**config.mk**
```make
export PLATFORM = asap7
export DESIGN_NAME = qsfp_rd_capture_flat
export DESIGN_NICKNAME = d
export VERILOG_FILES = /design/src/rtl/qsfp_rd_capture_pkg.sv /design/src/rtl/qsfp_rd_capture_if.sv /design/src/rtl/qsfp_rd_capture.sv /design/src/flat_wrapper.sv
export SDC_FILE = /design/constraint.sdc
export NUM_CORES = 1
export LEC_CHECK = 0
export ABC_AREA = 1
export BUFFER_PORTS_ARGS = -buffer_cell BUFx2_ASAP7_75t_R
export CORE_MARGIN = 1
export CORE_UTILIZATION = 51
export CORNER = WC
export CTS_BUF_LIST = BUFx8_ASAP7_75t_R
export DETAILED_ROUTE_END_ITERATION = 16
export PLACE_DENSITY_LB_ADDON = 0.15
export REMOVE_ABC_BUFFERS = 1
export SYNTH_ARGS = -nofsm -noshare
export SYNTH_HDL_FRONTEND = slang
export SYNTH_SLANG_ARGS = --single-unit
```
**constraint.sdc**
```tcl
# times in ps, capacitances in fF
create_clock -name clk -period 430 [get_ports clk]
set_input_delay 21.5 -clock clk [delete_from_list [all_inputs] [get_ports clk]]
set_output_delay 21.5 -clock clk [all_outputs]
set_load 1 [all_outputs]
```
**src/rtl/qsfp_rd_capture_pkg.sv**
```systemverilog
// Shared types and constants for the QSFP read-capture block: FSM states
// and the QSFP page to shadow-memory page-slot mapping.
package qsfp_rd_capture_pkg;

   localparam int NUM_PAGES      = 5;
   localparam int WORDS_PER_PAGE = 32;

   typedef enum logic [1:0] {
      IDLE,
      WAIT_DATA,
      DONE,
      ACK_LOW
   } state_t;

   typedef struct packed {
      logic       valid;
      logic [2:0] idx;
   } page_map_t;

   // Pages 0x00, 0x02, 0x03, 0x20 and 0x21 are shadowed; every other page is unmapped.
   function automatic page_map_t page_to_idx(input logic [7:0] page);
      page_map_t m;
      m = '{valid: 1'b1, idx: 3'd0};
      case (page)
         8'h00:   m.idx = 3'd0;
         8'h02:   m.idx = 3'd1;
         8'h03:   m.idx = 3'd2;
         8'h20:   m.idx = 3'd3;
         8'h21:   m.idx = 3'd4;
         default: m     = '{valid: 1'b0, idx: 3'd0};
      endcase
      return m;
   endfunction

endpackage

```
**src/rtl/qsfp_rd_capture_if.sv**
```systemverilog
// Poller, I2C RX stream, shadow-memory write and status signals of the
// capture block. The slave modport is the capture block's view.
interface qsfp_rd_capture_if #(
   parameter int MEM_AW = 8,
   parameter int CNT_W  = 16
);
   logic [7:0]        src_data;
   logic              src_valid;
   logic              src_ready;
   logic              wren_logic;
   logic [7:0]        curr_rd_page;
   logic [7:0]        curr_rd_addr;
   logic              rd_done;
   logic              rd_done_ack;
   logic              wr_cnt_rst;
   logic              mem_wr_en;
   logic [MEM_AW-1:0] mem_wr_addr;
   logic [63:0]       mem_wr_data;
   logic [7:0]        mem_byteen;
   logic [CNT_W-1:0]  byte_cnt;
   logic [CNT_W-1:0]  drop_cnt;
   logic              timeout_err;
   logic              page_err;

   modport master (
      output src_data, src_valid, wren_logic, curr_rd_page, curr_rd_addr,
             rd_done_ack, wr_cnt_rst,
      input  src_ready, rd_done, mem_wr_en, mem_wr_addr, mem_wr_data, mem_byteen,
             byte_cnt, drop_cnt, timeout_err, page_err
   );

   modport slave (
      input  src_data, src_valid, wren_logic, curr_rd_page, curr_rd_addr,
             rd_done_ack, wr_cnt_rst,
      output src_ready, rd_done, mem_wr_en, mem_wr_addr, mem_wr_data, mem_byteen,
             byte_cnt, drop_cnt, timeout_err, page_err
   );

endinterface

```
**src/rtl/qsfp_rd_capture.sv**
```systemverilog
// Captures poller-requested I2C read bytes into the QSFP shadow memory and
// returns the per-byte rd_done/rd_done_ack handshake, with timeout and page checks.
module qsfp_rd_capture
   import qsfp_rd_capture_pkg::*;
#(
   parameter int MEM_AW         = 8,
   parameter int TIMEOUT_CYCLES = 100000,
   parameter int CNT_W          = 16
) (
   input  logic              clk,
   input  logic              rst_n,
   qsfp_rd_capture_if.slave  bus
);

   localparam int               TMO_W    = (TIMEOUT_CYCLES > 1) ? $clog2(TIMEOUT_CYCLES) : 1;
   localparam logic [TMO_W-1:0] TMO_LAST = TMO_W'((TIMEOUT_CYCLES > 0) ? TIMEOUT_CYCLES - 1 : 0);
   localparam bit               TMO_EN   = (TIMEOUT_CYCLES > 0);

   state_t              r_state;
   logic                r_src_ready;
   logic                r_rd_done;
   logic                r_mem_wr_en;
   logic [MEM_AW-1:0]   r_mem_wr_addr;
   logic [63:0]         r_mem_wr_data;
   logic [7:0]          r_mem_byteen;
   logic [TMO_W-1:0]    r_tmo_cnt;
   logic [CNT_W-1:0]    r_byte_cnt;
   logic [CNT_W-1:0]    r_drop_cnt;
   logic                r_timeout_err;
   logic                r_page_err;

   page_map_t w_map;
   logic      w_accept;
   logic      w_drop;
   logic      w_write;
   logic      w_page_miss;
   logic      w_tmo_hit;
   logic      w_tmo_fire;

   assign w_map       = page_to_idx(bus.curr_rd_page);
   assign w_accept    = bus.src_valid & r_src_ready;
   assign w_drop      = (r_state == IDLE) & w_accept;
   assign w_write     = (r_state == WAIT_DATA) & w_accept & w_map.valid;
   assign w_page_miss = (r_state == WAIT_DATA) & w_accept & ~w_map.valid;
   assign w_tmo_hit   = TMO_EN && (r_tmo_cnt == TMO_LAST);
   // A falling wren_logic abandons the byte silently, so it outranks the timeout.
   assign w_tmo_fire  = (r_state == WAIT_DATA) & ~w_accept & bus.wren_logic & w_tmo_hit;

   // NOTE: sequential state uses non-blocking assignments only, so every
   // register samples the pre-edge values of the others regardless of order.
   always_ff @(posedge clk or negedge rst_n) begin
      if (!rst_n) begin
         r_state       <= IDLE;
         r_src_ready   <= 1'b0;
         r_rd_done     <= 1'b0;
         r_mem_wr_en   <= 1'b0;
         r_mem_wr_addr <= '0;
         r_mem_wr_data <= '0;
         r_mem_byteen  <= '0;
         r_tmo_cnt     <= '0;
      end else begin
         r_mem_wr_en <= 1'b0;
         case (r_state)
            IDLE: begin
               r_src_ready <= 1'b1;
               if (bus.wren_logic) begin
                  r_state   <= WAIT_DATA;
                  r_tmo_cnt <= '0;
               end
            end
            WAIT_DATA: begin
               if (w_accept) begin
                  r_state     <= DONE;
                  r_src_ready <= 1'b0;
                  r_rd_done   <= 1'b1;
                  if (w_map.valid) begin
                     r_mem_wr_en   <= 1'b1;
                     r_mem_wr_addr <= MEM_AW'({w_map.idx, bus.curr_rd_addr[7:3]});
                     r_mem_wr_data <= {8{bus.src_data}};
                     r_mem_byteen  <= 8'h01 << bus.curr_rd_addr[2:0];
                  end
               end else if (!bus.wren_logic) begin
                  r_state <= IDLE;
               end else if (w_tmo_hit) begin
                  r_state     <= DONE;
                  r_src_ready <= 1'b0;
                  r_rd_done   <= 1'b1;
               end else begin
                  r_tmo_cnt <= r_tmo_cnt + TMO_W'(1);
               end
            end
            DONE: begin
               if (bus.rd_done_ack) begin
                  r_state   <= ACK_LOW;
                  r_rd_done <= 1'b0;
               end
            end
            ACK_LOW: begin
               // Waiting for the ack to drop lets the poller advance curr_rd_addr first.
               if (!bus.rd_done_ack) begin
                  r_src_ready <= 1'b1;
                  r_tmo_cnt   <= '0;
                  r_state     <= bus.wren_logic ? WAIT_DATA : IDLE;
               end
            end
            default: r_state <= IDLE;
         endcase
      end
   end

   always_ff @(posedge clk or negedge rst_n) begin
      if (!rst_n) begin
         r_byte_cnt    <= '0;
         r_drop_cnt    <= '0;
         r_timeout_err <= 1'b0;
         r_page_err    <= 1'b0;
      end else if (bus.wr_cnt_rst) begin
         r_byte_cnt    <= '0;
         r_drop_cnt    <= '0;
         r_timeout_err <= 1'b0;
         r_page_err    <= 1'b0;
      end else begin
         if (w_write && (r_byte_cnt != '1)) r_byte_cnt <= r_byte_cnt + CNT_W'(1);
         if (w_drop && (r_drop_cnt != '1))  r_drop_cnt <= r_drop_cnt + CNT_W'(1);
         if (w_page_miss)                   r_page_err    <= 1'b1;
         if (w_tmo_fire)                    r_timeout_err <= 1'b1;
      end
   end

   assign bus.src_ready   = r_src_ready;
   assign bus.rd_done     = r_rd_done;
   assign bus.mem_wr_en   = r_mem_wr_en;
   assign bus.mem_wr_addr = r_mem_wr_addr;
   assign bus.mem_wr_data = r_mem_wr_data;
   assign bus.mem_byteen  = r_mem_byteen;
   assign bus.byte_cnt    = r_byte_cnt;
   assign bus.drop_cnt    = r_drop_cnt;
   assign bus.timeout_err = r_timeout_err;
   assign bus.page_err    = r_page_err;

endmodule

```
**src/flat_wrapper.sv**
```systemverilog
// flat-port wrapper written by rule: the top's interface ports become plain ports
module qsfp_rd_capture_flat import qsfp_rd_capture_pkg::*;
#(
   parameter int MEM_AW         = 8,
   parameter int TIMEOUT_CYCLES = 100000,
   parameter int CNT_W          = 16
)
  (clk, rst_n, bus_src_data, bus_src_valid, bus_wren_logic, bus_curr_rd_page, bus_curr_rd_addr, bus_rd_done_ack, bus_wr_cnt_rst, bus_src_ready, bus_rd_done, bus_mem_wr_en, bus_mem_wr_addr, bus_mem_wr_data, bus_mem_byteen, bus_byte_cnt, bus_drop_cnt, bus_timeout_err, bus_page_err);
  qsfp_rd_capture_if #(.MEM_AW(MEM_AW), .CNT_W(CNT_W)) bus_i ();
  input  logic clk;
  input  logic rst_n;
  input wire logic [$bits(bus_i.src_data)-1:0] bus_src_data;
  input wire logic [$bits(bus_i.src_valid)-1:0] bus_src_valid;
  input wire logic [$bits(bus_i.wren_logic)-1:0] bus_wren_logic;
  input wire logic [$bits(bus_i.curr_rd_page)-1:0] bus_curr_rd_page;
  input wire logic [$bits(bus_i.curr_rd_addr)-1:0] bus_curr_rd_addr;
  input wire logic [$bits(bus_i.rd_done_ack)-1:0] bus_rd_done_ack;
  input wire logic [$bits(bus_i.wr_cnt_rst)-1:0] bus_wr_cnt_rst;
  output wire logic [$bits(bus_i.src_ready)-1:0] bus_src_ready;
  output wire logic [$bits(bus_i.rd_done)-1:0] bus_rd_done;
  output wire logic [$bits(bus_i.mem_wr_en)-1:0] bus_mem_wr_en;
  output wire logic [$bits(bus_i.mem_wr_addr)-1:0] bus_mem_wr_addr;
  output wire logic [$bits(bus_i.mem_wr_data)-1:0] bus_mem_wr_data;
  output wire logic [$bits(bus_i.mem_byteen)-1:0] bus_mem_byteen;
  output wire logic [$bits(bus_i.byte_cnt)-1:0] bus_byte_cnt;
  output wire logic [$bits(bus_i.drop_cnt)-1:0] bus_drop_cnt;
  output wire logic [$bits(bus_i.timeout_err)-1:0] bus_timeout_err;
  output wire logic [$bits(bus_i.page_err)-1:0] bus_page_err;
  assign bus_i.src_data = bus_src_data;
  assign bus_i.src_valid = bus_src_valid;
  assign bus_i.wren_logic = bus_wren_logic;
  assign bus_i.curr_rd_page = bus_curr_rd_page;
  assign bus_i.curr_rd_addr = bus_curr_rd_addr;
  assign bus_i.rd_done_ack = bus_rd_done_ack;
  assign bus_i.wr_cnt_rst = bus_wr_cnt_rst;
  assign bus_src_ready = bus_i.src_ready;
  assign bus_rd_done = bus_i.rd_done;
  assign bus_mem_wr_en = bus_i.mem_wr_en;
  assign bus_mem_wr_addr = bus_i.mem_wr_addr;
  assign bus_mem_wr_data = bus_i.mem_wr_data;
  assign bus_mem_byteen = bus_i.mem_byteen;
  assign bus_byte_cnt = bus_i.byte_cnt;
  assign bus_drop_cnt = bus_i.drop_cnt;
  assign bus_timeout_err = bus_i.timeout_err;
  assign bus_page_err = bus_i.page_err;
  qsfp_rd_capture #(.MEM_AW(MEM_AW), .TIMEOUT_CYCLES(TIMEOUT_CYCLES), .CNT_W(CNT_W)) u_core (.clk(clk), .rst_n(rst_n), .bus(bus_i));
endmodule
```
# After elaboration in Yosys (flattened, before gate mapping)
# Index checks and enable logic that the tools add are counted.
# W data, S select, Z words.
[totals]
regBits = 136
input_bits = 30
output_inout_bits = 117
elab_cells = 98
[classes]
add_sub_neg = 3
eq_ne = 19
shifts = 1
muxes = 37
n_bitwise = 10
n_reduce_logical = 16
[op_table]
columns = ["operator", "count"]
rows = [
  ["$mux W17", 5],
  ["$mux W16", 4],
  ["$pmux W17 S3", 1],
  ["$add A16 B1 Y16 const B", 2],
  ["$ne A16 B16 Y1 const B", 2],
  ["$add A17 B1 Y17 const B", 1],
  ["$eq A17 B17 Y1 const B", 1],
  ["$mux W1", 17],
  ["$eq A8 B2 Y1 const B", 2],
  ["$eq A8 B6 Y1 const B", 2],
  ["$mux W2", 6],
  ["$ne A2 B2 Y1 const B", 6],
  ["$pmux W3 S4", 1],
  ["$reduce_and A4 Y1", 3],
  ["$reduce_bool A2 Y1", 5],
  ["$and A1 B1 Y1", 8],
  ["$logic_not A8 Y1", 1],
  ["$pmux W2 S4", 1],
  ["$shl A1 B3 Y8 const A", 1],
  ["$reduce_and A6 Y1", 1],
  ["$reduce_or A5 Y1", 1],
  ["$eq A2 B2 Y1 const B", 2],
  ["$ne A4 B2 Y1 const B", 1],
  ["$ne A3 B1 Y1 const B", 1],
  ["other kinds (9)", 11],
]

# Longest topological paths before layout
# Gate-level depths: netlist (run 1).
[depth]
ltp_word = 7
ltp_mapped = 10

# Worst setup path after synthesis (run 1)
# No wires, ideal clock.
[synth_timing]
path_type = "register to register"
startpoint = "register u_core.r_state[0]"
endpoint = "register u_core.r_tmo_cnt[0]"
arrival_time_ps = 438.6
t_required_ps = 395.2
slack_ps = -43.5
stages_incl_launch_ff = 9
n_path_buf = 1
synth_period_minus_slack_ps = 473.5
cell_sequence = "DFFASRHQNx1 -> INVx1 -> NAND2x2 -> OR3x1 -> AOI21x1 -> INVx2 -> BUFx3 -> NAND2x1 -> OA21x2"
[synth_via]
elab_chain_cells = 3
elab_cells_between_ends = 11
classes_between = "eq/ne: 7; mux: 1; reduce/logical: 3"
[synth_lines]
columns = ["element", "line", "rtl"]
rows = [
  ["start: declaration", "qsfp_rd_capture.sv:19", "state_t r_state;"],
  ["start signal: assignment", "qsfp_rd_capture.sv:103", "r_state <= bus.wren_logic ? WAIT_DATA : IDLE;"],
  ["$eq A2 B1 Y1 (tied with other cells)", "qsfp_rd_capture.sv:63", "case (r_state)"],
  ["$ne A2 B2 Y1 (no line) / $reduce_bool A3 Y1 (equally long branches)", "n/a", ""],
  ["$reduce_and A6 Y1 (no line)", "n/a", ""],
  ["end signal: assignment", "qsfp_rd_capture.sv:89", "r_tmo_cnt <= r_tmo_cnt + TMO_W'(1);"],
  ["end: declaration", "qsfp_rd_capture.sv:26", "logic [TMO_W-1:0] r_tmo_cnt;"],
]
# Several ways; a longest one is shown, not always the timed one.
# A chain may end at the register's enable or synchronous reset.

# Worst setup path after layout (run 1)
[layout_timing]
startpoint = "register u_core.r_drop_cnt[1] (netlist: u_core.bus.drop_cnt[1])"
endpoint = "register u_core.r_drop_cnt[0] (netlist: u_core.bus.drop_cnt[0])"
[layout_via]
elab_chain_cells = 3
[layout_lines]
columns = ["element", "line", "rtl"]
rows = [
  ["start: declaration", "qsfp_rd_capture.sv:28", "logic [CNT_W-1:0] r_drop_cnt;"],
  ["start signal: assignment", "qsfp_rd_capture.sv:124", "if (w_drop && (r_drop_cnt != '1)) r_drop_cnt <= r_drop_cnt + CNT_W'(1);"],
  ["$ne A16 B16 Y1", "qsfp_rd_capture.sv:124", ""],
  ["$logic_and A1 B1 Y1", "qsfp_rd_capture.sv:124", ""],
  ["$reduce_bool A2 Y1 (no line)", "n/a", ""],
]
# No other way between the ends.

==> impl_metrics.yaml, run 1 <==
drt:
  ant_nets: 0
  vias: 5764
  drcViolationCount: 0
  post_drt_via_cell_ratio: 6.093
  firstDrtPassIters: 4
  wl_per_cell_um: 1.660
  wl_um: 1570
  first_iter_violations: 128
cells_and_area:
  nets: 883
  diodes: 0
  finalNonFillerCells: 946
  drive_gt1_share_pct: 37.88
  fillers: 792
  final_util_pct: 67.29
  syn2layout_area_growth_pct: 27.75
logic_synthesis:
  syn_inst: 592
  async_flop_share_pct: 100.0
  synth_area_um2: 76.04
  synth.most_common_cell: "INVx1"
  ys_seq_elements: 80
  yosysWarnings: 1
  synth_common_cells: "INVx1 (93), DFFASRHQNx1 (80), NOR2x1 (71)"
  synth_top_area_cell: "DFFASRHQNx1"
  ys_top_cells_by_area: "DFFASRHQNx1 (40%), NOR2x1 (8.2%), NAND2x1 (7.9%)"
  ys.flop_type: "DFFASRHQNx1"
  synth_cell_type_count: 30
  synth.avg_cell_area_um2: 0.1284
  synth_top_area_share_pct: 39.88
  yosysSeqAreaShare_pct: 39.88
critical_path:
  critPathSlowestCell: "DFFASRHQNx1"
  critPathCapture: "u_core.bus.drop_cnt[0]"
  cp_num_buf_inv: 1
  startpoint: "u_core.bus.drop_cnt[1]"
  regToRegStartpoint: "u_core.bus.drop_cnt[1]"
  path_class: "flop to flop"
  worstPathArrival_ps: 464
  path_max_fanout: 7
  crit_cells: 8
  slowest_delay_ps: 107
  endpoint_kind: "flop"
  startpoint_type: "flop"
  path_common_cell: "NOR2x1"
  cp_top_family: "simple AND/OR/NAND/NOR gates"
  timing.rr.end: "u_core.bus.drop_cnt[0]"
  crit_chain: "NOR2x1, NAND2x2, NOR3x2, NAND3x1, OAI21x1, BUFx6f, XOR2x2, NOR2x1"
  cp.required_ps: 480
  worst-r2r-cell-count: 8
  reg2reg_slack_ps: 16
floorplanning:
  fp.dieW_um: 14.21
  initial_utilization_pct: 52.68
  boundaryPins: 147
  placement_rows: 44
  core_um2: 144.3
  die_area_um2: 201.9
  die_h_um: 14.21
power:
  ir_worst_vdd_mv: 2.114
  finalPower_mw: 0.5810
  pwr_density_cell_mw_per_mm2: 5982
  p_leak_nw: 1096
placement:
  place_congestion: 0.5688
  dp_slack_ps: 2.925
  dpl.cell_count: 886
  hpwlAfterDp_um: 1189
  place.port_buffers: 146
clock_network:
  clk_latency_ps: 78
  cts_sinks: 80
  clkSlewWorstSetupHoldPaths_ps: 26
  cts_tree: "done"
  clockBufferDepth: 2
  h-tree-depth: 3
  cts-root-buf: "BUFx8"
  cts_buffers: 9
sta:
  finalHoldViolCount: 0
  slew-limit-headroom_pct: 26.17
  finalCriticalPeriod_ps: 414.2
  holdWs_ps: 2.807
  skew_ps: 4.683
  grt_setup_unrepaired: "yes"
  final-max-slew-violation-count: 0
  max_freq_mhz: 2414
  setup_viol: 0
  tightest_slew_ps: 236.3
  layout_setup_ws_ps: 15.76
  fin_crit_sh_pct: 96.34
run_status:
  outcome: "complete, no violations"
worst_hold_path:
  min_path_type: "primary input to flop"
global_routing:
  overflow: 0
  grt_max_degree: 36
  grt_pass1_vias: 5541
  grt_usage_pct: 9.757
  grt_pass1_wl_um: 2519
flow_run:
  maxCapViolCount: 0
-- logic make-up after synthesis --
| kind of cell | share of synthesized area (%) |
|---|---|
| flops | 39.88 |
| other cells | 0.05753 |
| compound gates | 15.55 |
| buf+inv | 12.91 |
| xor+xnor | 5.906 |
| simple gates | 25.70 |
-- registers in the layout, summed over array words and instances, names as in the netlist --
signal,cells
u_core.bus.rd_done,1
u_core.bus.timeout_err,1
u_core.bus.mem_wr_addr,8
u_core.bus.byte_cnt,16
u_core.r_tmo_cnt,17
u_core.bus.page_err,1
u_core.bus.src_ready,1
u_core.bus.drop_cnt,16
u_core.bus.mem_byteen,8
u_core.r_state,2
u_core.bus.mem_wr_data,8
u_core.bus.mem_wr_en,1
-- final cells by class --
cell class	instances	area, um2	share of cell area [%]
multi-input combinational	341	35.87	36.93
sequential	80	30.33	31.22
timing repair buffer	241	18.09	18.63
inverter	99	4.447	4.578
tie	80	3.499	3.603
tap	88	2.566	2.642
clock buffer	10	1.750	1.801
clock inverter	6	0.5249	0.5404
timing repair inverter	1	0.05832	0.06004
-- tightest hold or removal path: stages --
cell and delay (ps):
BUFx2 29, AND3x1 25, AO21x1 29
-- per-layer routing --
metal	part of all wire, %	vias to the layer above	routed length [um]	global-route usage, %
M1	-	2219	-	-
M2	36	3100	560	21.28
M3	50	327	783	19.82
M4	9.0	118	141	3.669
M5	5.4	0	85	2.928
M6	0	0	0	0
M7	0	-	0	0
-- where the power goes --
| group | internal [mW] | leakage (nW) | switching [mW] |
|---|---|---|---|
| clock | 0.0673 | 41.5 | 0.0668 |
| sequential | 0.165 | 178 | 0.0202 |
| combinational | 0.122 | 877 | 0.138 |
| total | 0.355 | 1100 | 0.225 |
-- how the worst min path moves through the flow --
stage | start | end | slack (ps) | depth (start not counted)
floorplan | rst_n | u_core.bus.byte_cnt[0] | -7 | 0
global placement | rst_n | u_core.bus.drop_cnt[6] | 56 | 1
finish | bus_curr_rd_addr[1] | u_core.bus.mem_byteen[7] | 3 | 3
global route | bus_src_data[0] | u_core.bus.mem_wr_data[56] | 0.4 | 3
CTS | bus_curr_rd_addr[4] | u_core.bus.mem_wr_addr[1] | 0.7 | 3
detailed placement | rst_n | u_core.bus.drop_cnt[6] | 56 | 1
-- metrics by stage --
stage | setup TNS, ps | cell area, um2
final | 0 | 97.13
after global routing | -4.014 | 97.13
after detailed placement | 0 | 91.45
after floorplan | -12261 | 74.10
after global placement | 0 | 91.45
after CTS | 0 | 95.83
-- timing repair --
action | 4_1_cts | 5_1_grt
hold buffers | 29 | 1
endpoints found under the setup margin | 0 | 63
resized for setup | 0 | 13
hold endpoints to repair | 47 | 1
setup buffers | 0 | 12
-- placed cells by master, fill, tap and decap left out, types with 9 or more instances in the layout --
cell type / synthesis / final
AND2x2: 13 / 13
AND3x1: 19 / 18
AO21x1: 32 / 32
AOI21x1: 16 / 16
BUFx2: 64 / 227
BUFx8: 0 / 10
DFFASRHQNx1: 80 / 80
INVx1: 93 / 93
NAND2x1: 69 / 69
NAND3x1: 9 / 9
NOR2x1: 71 / 71
OAI21x1: 36 / 36
OAI22x1: 11 / 11
OR3x1: 9 / 9
TIEHIx1: 1 / 80
XOR2x2: 26 / 26
(Power assumes the default switching activity.)
==> run 2, diff against run 1 <==
Settings changed: CORE_UTILIZATION 51 to 38, REMOVE_ABC_BUFFERS 1 to not set.
==> impl_metrics.yaml, run 2 (synthesis gave the netlist of run 1 again) <==
run_status:
  outcome: "complete, no violations"
critical_path:
  path_max_fanout: 9
  worstPathArrival_ps: 463
  path_class: "flop to flop"
  endpoint_kind: "flop"
  startpoint_type: "flop"
  cp.required_ps: 472
clock_network:
  cts_sinks: 80
  h-tree-depth: 3
  clk_latency_ps: 78
  cts_tree: "done"
  clkSlewWorstSetupHoldPaths_ps: 27
  cts_buffers: 9
  cts-root-buf: "BUFx8"
  clockBufferDepth: 2
global_routing:
  m4_usage_pct: 2.130
  grt_max_degree: 49
  grtUsagem3_pct: 15.05
  grt_pass1_vias: 5457
  grt.busiest_layer: "M2"
  grt_pass1_wl_um: 2554
  overflow: 0
  use_m2_pct: 16.56
  grt_usage_pct: 7.406
placement:
  place.port_buffers: 146
  place_congestion: 0.5398
  hpwlAfterDp_um: 1211
  dp_slack_ps: -10.90
flow_run:
  maxCapViolCount: 0
drt:
  wl_um: 1574
  first_iter_violations: 82
  post_drt_via_cell_ratio: 5.869
  ant_nets: 0
  firstDrtPassIters: 3
  drcViolationCount: 0
  vias: 5669
  wl_per_cell_um: 1.629
sta:
  tightest_slew_ps: 201.3
  finalHoldViolCount: 0
  final-max-slew-violation-count: 0
  skew_ps: 4.622
  slew-limit-headroom_pct: 37.10
  tns_ps: 0
  setup_viol: 0
  finalCriticalPeriod_ps: 420.5
  fin_crit_sh_pct: 97.79
  layout_setup_ws_ps: 9.500
  grt_setup_unrepaired: "yes"
  max_freq_mhz: 2378
worst_hold_path:
  min_path_type: "primary input to flop"
power:
  ir_worst_vdd_mv: 2.282
  pwr_density_cell_mw_per_mm2: 5777
  p_leak_nw: 1127
floorplanning:
  initial_utilization_pct: 38.42
  core_um2: 197.9
  boundaryPins: 147
  die_area_um2: 260.7
  placement_rows: 52
  fp.dieW_um: 16.15
  die_h_um: 16.15
cells_and_area:
  regMostFlops: "u_core.r_tmo_cnt"
  drive_gt1_share_pct: 40.72
  syn2layout_area_growth_pct: 31.10
  largest_reg_flops: 17
  final_common_cell: "BUFx2"
  layout_common_cells: "BUFx2 (234), INVx1 (92), DFFASRHQNx1 (80), TIEHIx1 (80), NOR2x1 (71)"
  diodes: 0
  fillers: 1068
  nets: 887
==> run 2: cell count changes in the layout (fill, tap and decap cells not counted), moves of 2 or more <==
| cell | delta |
|---|---|
| NAND2x1 | -18 |
| NAND2x2 | +18 |
| BUFx2 | +7 |
| INVx3 | -4 |
| INVx2 | +3 |
| BUFx3 | -2 |
| NAND3x1 | -2 |
| NAND3x2 | +2 |
==> run 2: routing by layer <==
metal	wire (um)	vias to the layer above
M1	-	2224
M6	0	0
M4	129	75
M7	0	-
M3	774	275
M5	55	0
M2	615	3095
==> run 2: metrics by stage <==
step                hold WS, ps  util [%]  power, mW  instance area [um2]  std cells
floorplan                -6.748         -     0.3831                81.30        671
global placement          57.71     47.52     0.4396                94.04        910
detailed placement        58.49     47.52     0.4420                94.04        910
CTS                      0.4991     50.00     0.5809                98.94        959
global route             0.6480     50.38     0.6017                99.68        966
finish                    3.430     50.38     0.5759                99.68        966
==> run 2: final cells by class <==
class	count	area, um2	area share, %
tap	104	3.033	3.042
multi-input combinational	341	37.41	37.53
tie	80	3.499	3.510
sequential	80	30.33	30.42
timing repair buffer	246	18.52	18.58
inverter	99	4.432	4.446
clock inverter	7	0.8894	0.8922
clock buffer	9	1.575	1.580
==> run 2: worst paths after layout <==
kind                                        startpoint                        to  slack (ps)  cells after the start
worst max-delay path                 u_core.r_state[0]       u_core.r_tmo_cnt[2]           9                      7
worst min-delay path               bus_curr_rd_addr[1]  u_core.bus.mem_byteen[7]           3                      3
worst max register to register       u_core.r_state[0]       u_core.r_tmo_cnt[2]           9                      7
worst min register to register  u_core.bus.drop_cnt[9]    u_core.bus.drop_cnt[9]          84                      1
max in group asynchronous                        rst_n   u_core.bus.drop_cnt[10]         266                      4
min in group asynchronous                        rst_n      u_core.r_tmo_cnt[13]          10                      3
==> run 2: repair_timing <==
| action | CTS | global route |
|---|---|---|
| endpoints found under the hold margin | 56 | 0 |
| setup buffers | 0 | 6 |
| gates cloned | 0 | 1 |
| pin swaps | 0 | 3 |
| resized for setup | 1 | 9 |
| endpoints found under the setup margin | 23 | 34 |
| hold buffers | 33 | 0 |
==> run 2: where the power goes <==
part           internal [mW]  switching, mW  leakage, nW  total, mW
combinational          0.119          0.135          908      0.255
clock                 0.0634         0.0711         40.9      0.135
sequential             0.165         0.0215          178      0.187
total                  0.347          0.227         1130      0.576
==> run 2: worst max-delay path, cell delays in order, from the launching register on <==
cell         delay, ps
DFFASRHQNx1        111
INVx2               33
NAND2x2             25
OR3x1               58
AOI21x1             38
INVx2               48
BUFx3               49
OAI22x1             20
==> run 3, diff against run 2 <==
==> constraint.sdc (replaced) <==
# times in ps, capacitances in fF
create_clock -name clk -period 430 [get_ports clk]
set_input_delay 64.5 -clock clk [delete_from_list [all_inputs] [get_ports clk]]
set_output_delay 64.5 -clock clk [all_outputs]
set_load 1 [all_outputs]
==> impl_metrics.yaml, run 3 (synthesis gave the netlist of run 1 again) <==
clock_network:
  cts_tree: "done"
  h-tree-depth: 3
  clkSlewWorstSetupHoldPaths_ps: 26
  cts_sinks: 80
  clk_latency_ps: 78
  cts_buffers: 9
  cts-root-buf: "BUFx8"
  clockBufferDepth: 2
critical_path:
  path_max_fanout: 9
  path_class: "flop to flop"
  startpoint_type: "flop"
  reg2reg_slack_ps: 18
  cp.required_ps: 479
  worstPathArrival_ps: 462
  endpoint_kind: "flop"
sta:
  tns_ps: 0
  finalCriticalPeriod_ps: 412.4
  finalHoldViolCount: 0
  tightest_slew_ps: 167.9
  final-max-slew-violation-count: 0
  slew-limit-headroom_pct: 47.54
  skew_ps: 5.515
  fin_crit_sh_pct: 95.91
  max_freq_mhz: 2425
  setup_viol: 0
drt:
  wl_per_cell_um: 1.626
  firstDrtPassIters: 2
  post_drt_via_cell_ratio: 5.805
  ant_nets: 0
  wl_um: 1532
  wl_m4_um: 122
  vias: 5468
  wl_m3_um: 739
  first_iter_violations: 75
  drcViolationCount: 0
  m2_length_um: 608
floorplanning:
  die_h_um: 16.15
  boundaryPins: 147
  core_um2: 197.9
  initial_utilization_pct: 38.42
  die_area_um2: 260.7
  placement_rows: 52
  fp.dieW_um: 16.15
power:
  p_sw_share_pct: 39.18
  seqPwrFrac_pct: 32.9
  pwr-share-clk_pct: 22.8
  pwr_density_cell_mw_per_mm2: 5790
  netSwitchingPower_mw: 0.2224
  p_leak_nw: 1125
  combPwrFrac_pct: 44.3
  p_int_mw: 0.3442
  ir_worst_vdd_mv: 2.186
global_routing:
  grt_pass1_wl_um: 2515
  grt_usage_pct: 7.267
  grt_pass1_vias: 5362
  overflow: 0
  grt_max_degree: 34
worst_hold_path:
  min_path_type: "primary input to asynchronous set/reset pin"
cells_and_area:
  regMostFlops: "u_core.r_tmo_cnt"
  largest_reg_flops: 17
  drive_gt1_share_pct: 39.14
  diodes: 0
  syn2layout_area_growth_pct: 28.97
  layout_common_cells: "BUFx2 (206), INVx1 (93), DFFASRHQNx1 (80), TIEHIx1 (80), NOR2x1 (69)"
  finalNonFillerCells: 942
  final_common_cell: "BUFx2"
  nets: 863
placement:
  place_congestion: 0.5599
  hpwlAfterDp_um: 1214
  place.port_buffers: 146
  dpl.cell_count: 915
run_status:
  outcome: "complete, no violations"
flow_run:
  maxCapViolCount: 0
-- run 3: cell type report --
cell class / count / area [um2]
Fill cell: 1093 / 99.81
Multi-Input combinational cell: 341 / 37.53
Sequential cell: 80 / 30.33
Timing Repair Buffer: 222 / 17.07
Inverter: 99 / 4.447
Tie cell: 80 / 3.499
Tap cell: 104 / 3.033
Clock buffer: 9 / 1.575
Clock inverter: 7 / 0.5832
-- run 3: timing repair --
action	CTS	global route
setup buffers	0	10
hold buffers	0	0
pin swaps	0	4
resized for setup	1	5
setup endpoints to repair	1	26
cloned	0	1
-- run 3: worst paths after layout --
| check | from | cells after the start | end |
|---|---|---|---|
| max | u_core.r_state[1] | 8 | u_core.bus.mem_wr_addr[4] |
| min | rst_n | 1 | u_core.r_tmo_cnt[8] |
| max reg2reg | u_core.r_state[1] | 8 | u_core.bus.mem_wr_addr[4] |
| min reg2reg | u_core.bus.drop_cnt[9] | 1 | u_core.bus.drop_cnt[9] |
| max in group asynchronous | rst_n | 2 | u_core.bus.drop_cnt[7] |
| min in group clk | bus_src_data[2] | 2 | u_core.bus.mem_wr_data[58] |
-- run 3: worst max-delay path, cell delays in order, from the launching register on --
cell,delay [ps]
DFFASRHQNx1,119
NAND2x2,43
NOR2x1,29
INVx1,20
AOI21x1,26
BUFx10,46
BUFx2,49
NOR2x1,22
AO21x1,26
-- run 3: power groups by stage --
stage          sequential, mW  clock, mW  combinational, mW
6_report                0.187      0.129              0.252
5_1_grt                 0.188      0.138              0.267
4_1_cts                 0.187      0.133              0.253
3_5_place_dp            0.190          0              0.253
3_3_place_gp            0.189          0              0.250
2_1_floorplan           0.189          0              0.194
-- run 3: through the flow --
step / setup slack [ps] / utilization [%] / hold WS [ps] / power [mW] / area, um2
after floorplan: -25.44 / - / 36.25 / 0.3831 / 81.30
after global placement: 2.966 / 47.89 / 82.17 / 0.4399 / 94.77
after detailed placement: -3.048 / 47.89 / 83.57 / 0.4425 / 94.77
after CTS: 3.272 / 49.01 / 10.51 / 0.5728 / 96.99
after global routing: -0.1945 / 49.56 / 9.388 / 0.5929 / 98.07
final: 17.61 / 49.56 / 7.672 / 0.5678 / 98.07
-- run 3: routing by layer --
metal	track usage, %	share of wire (%)
M4	2.640	8.0
M2	16.11	40
M6	0	0
M3	14.54	48
M7	0	0
M5	2.243	4.0
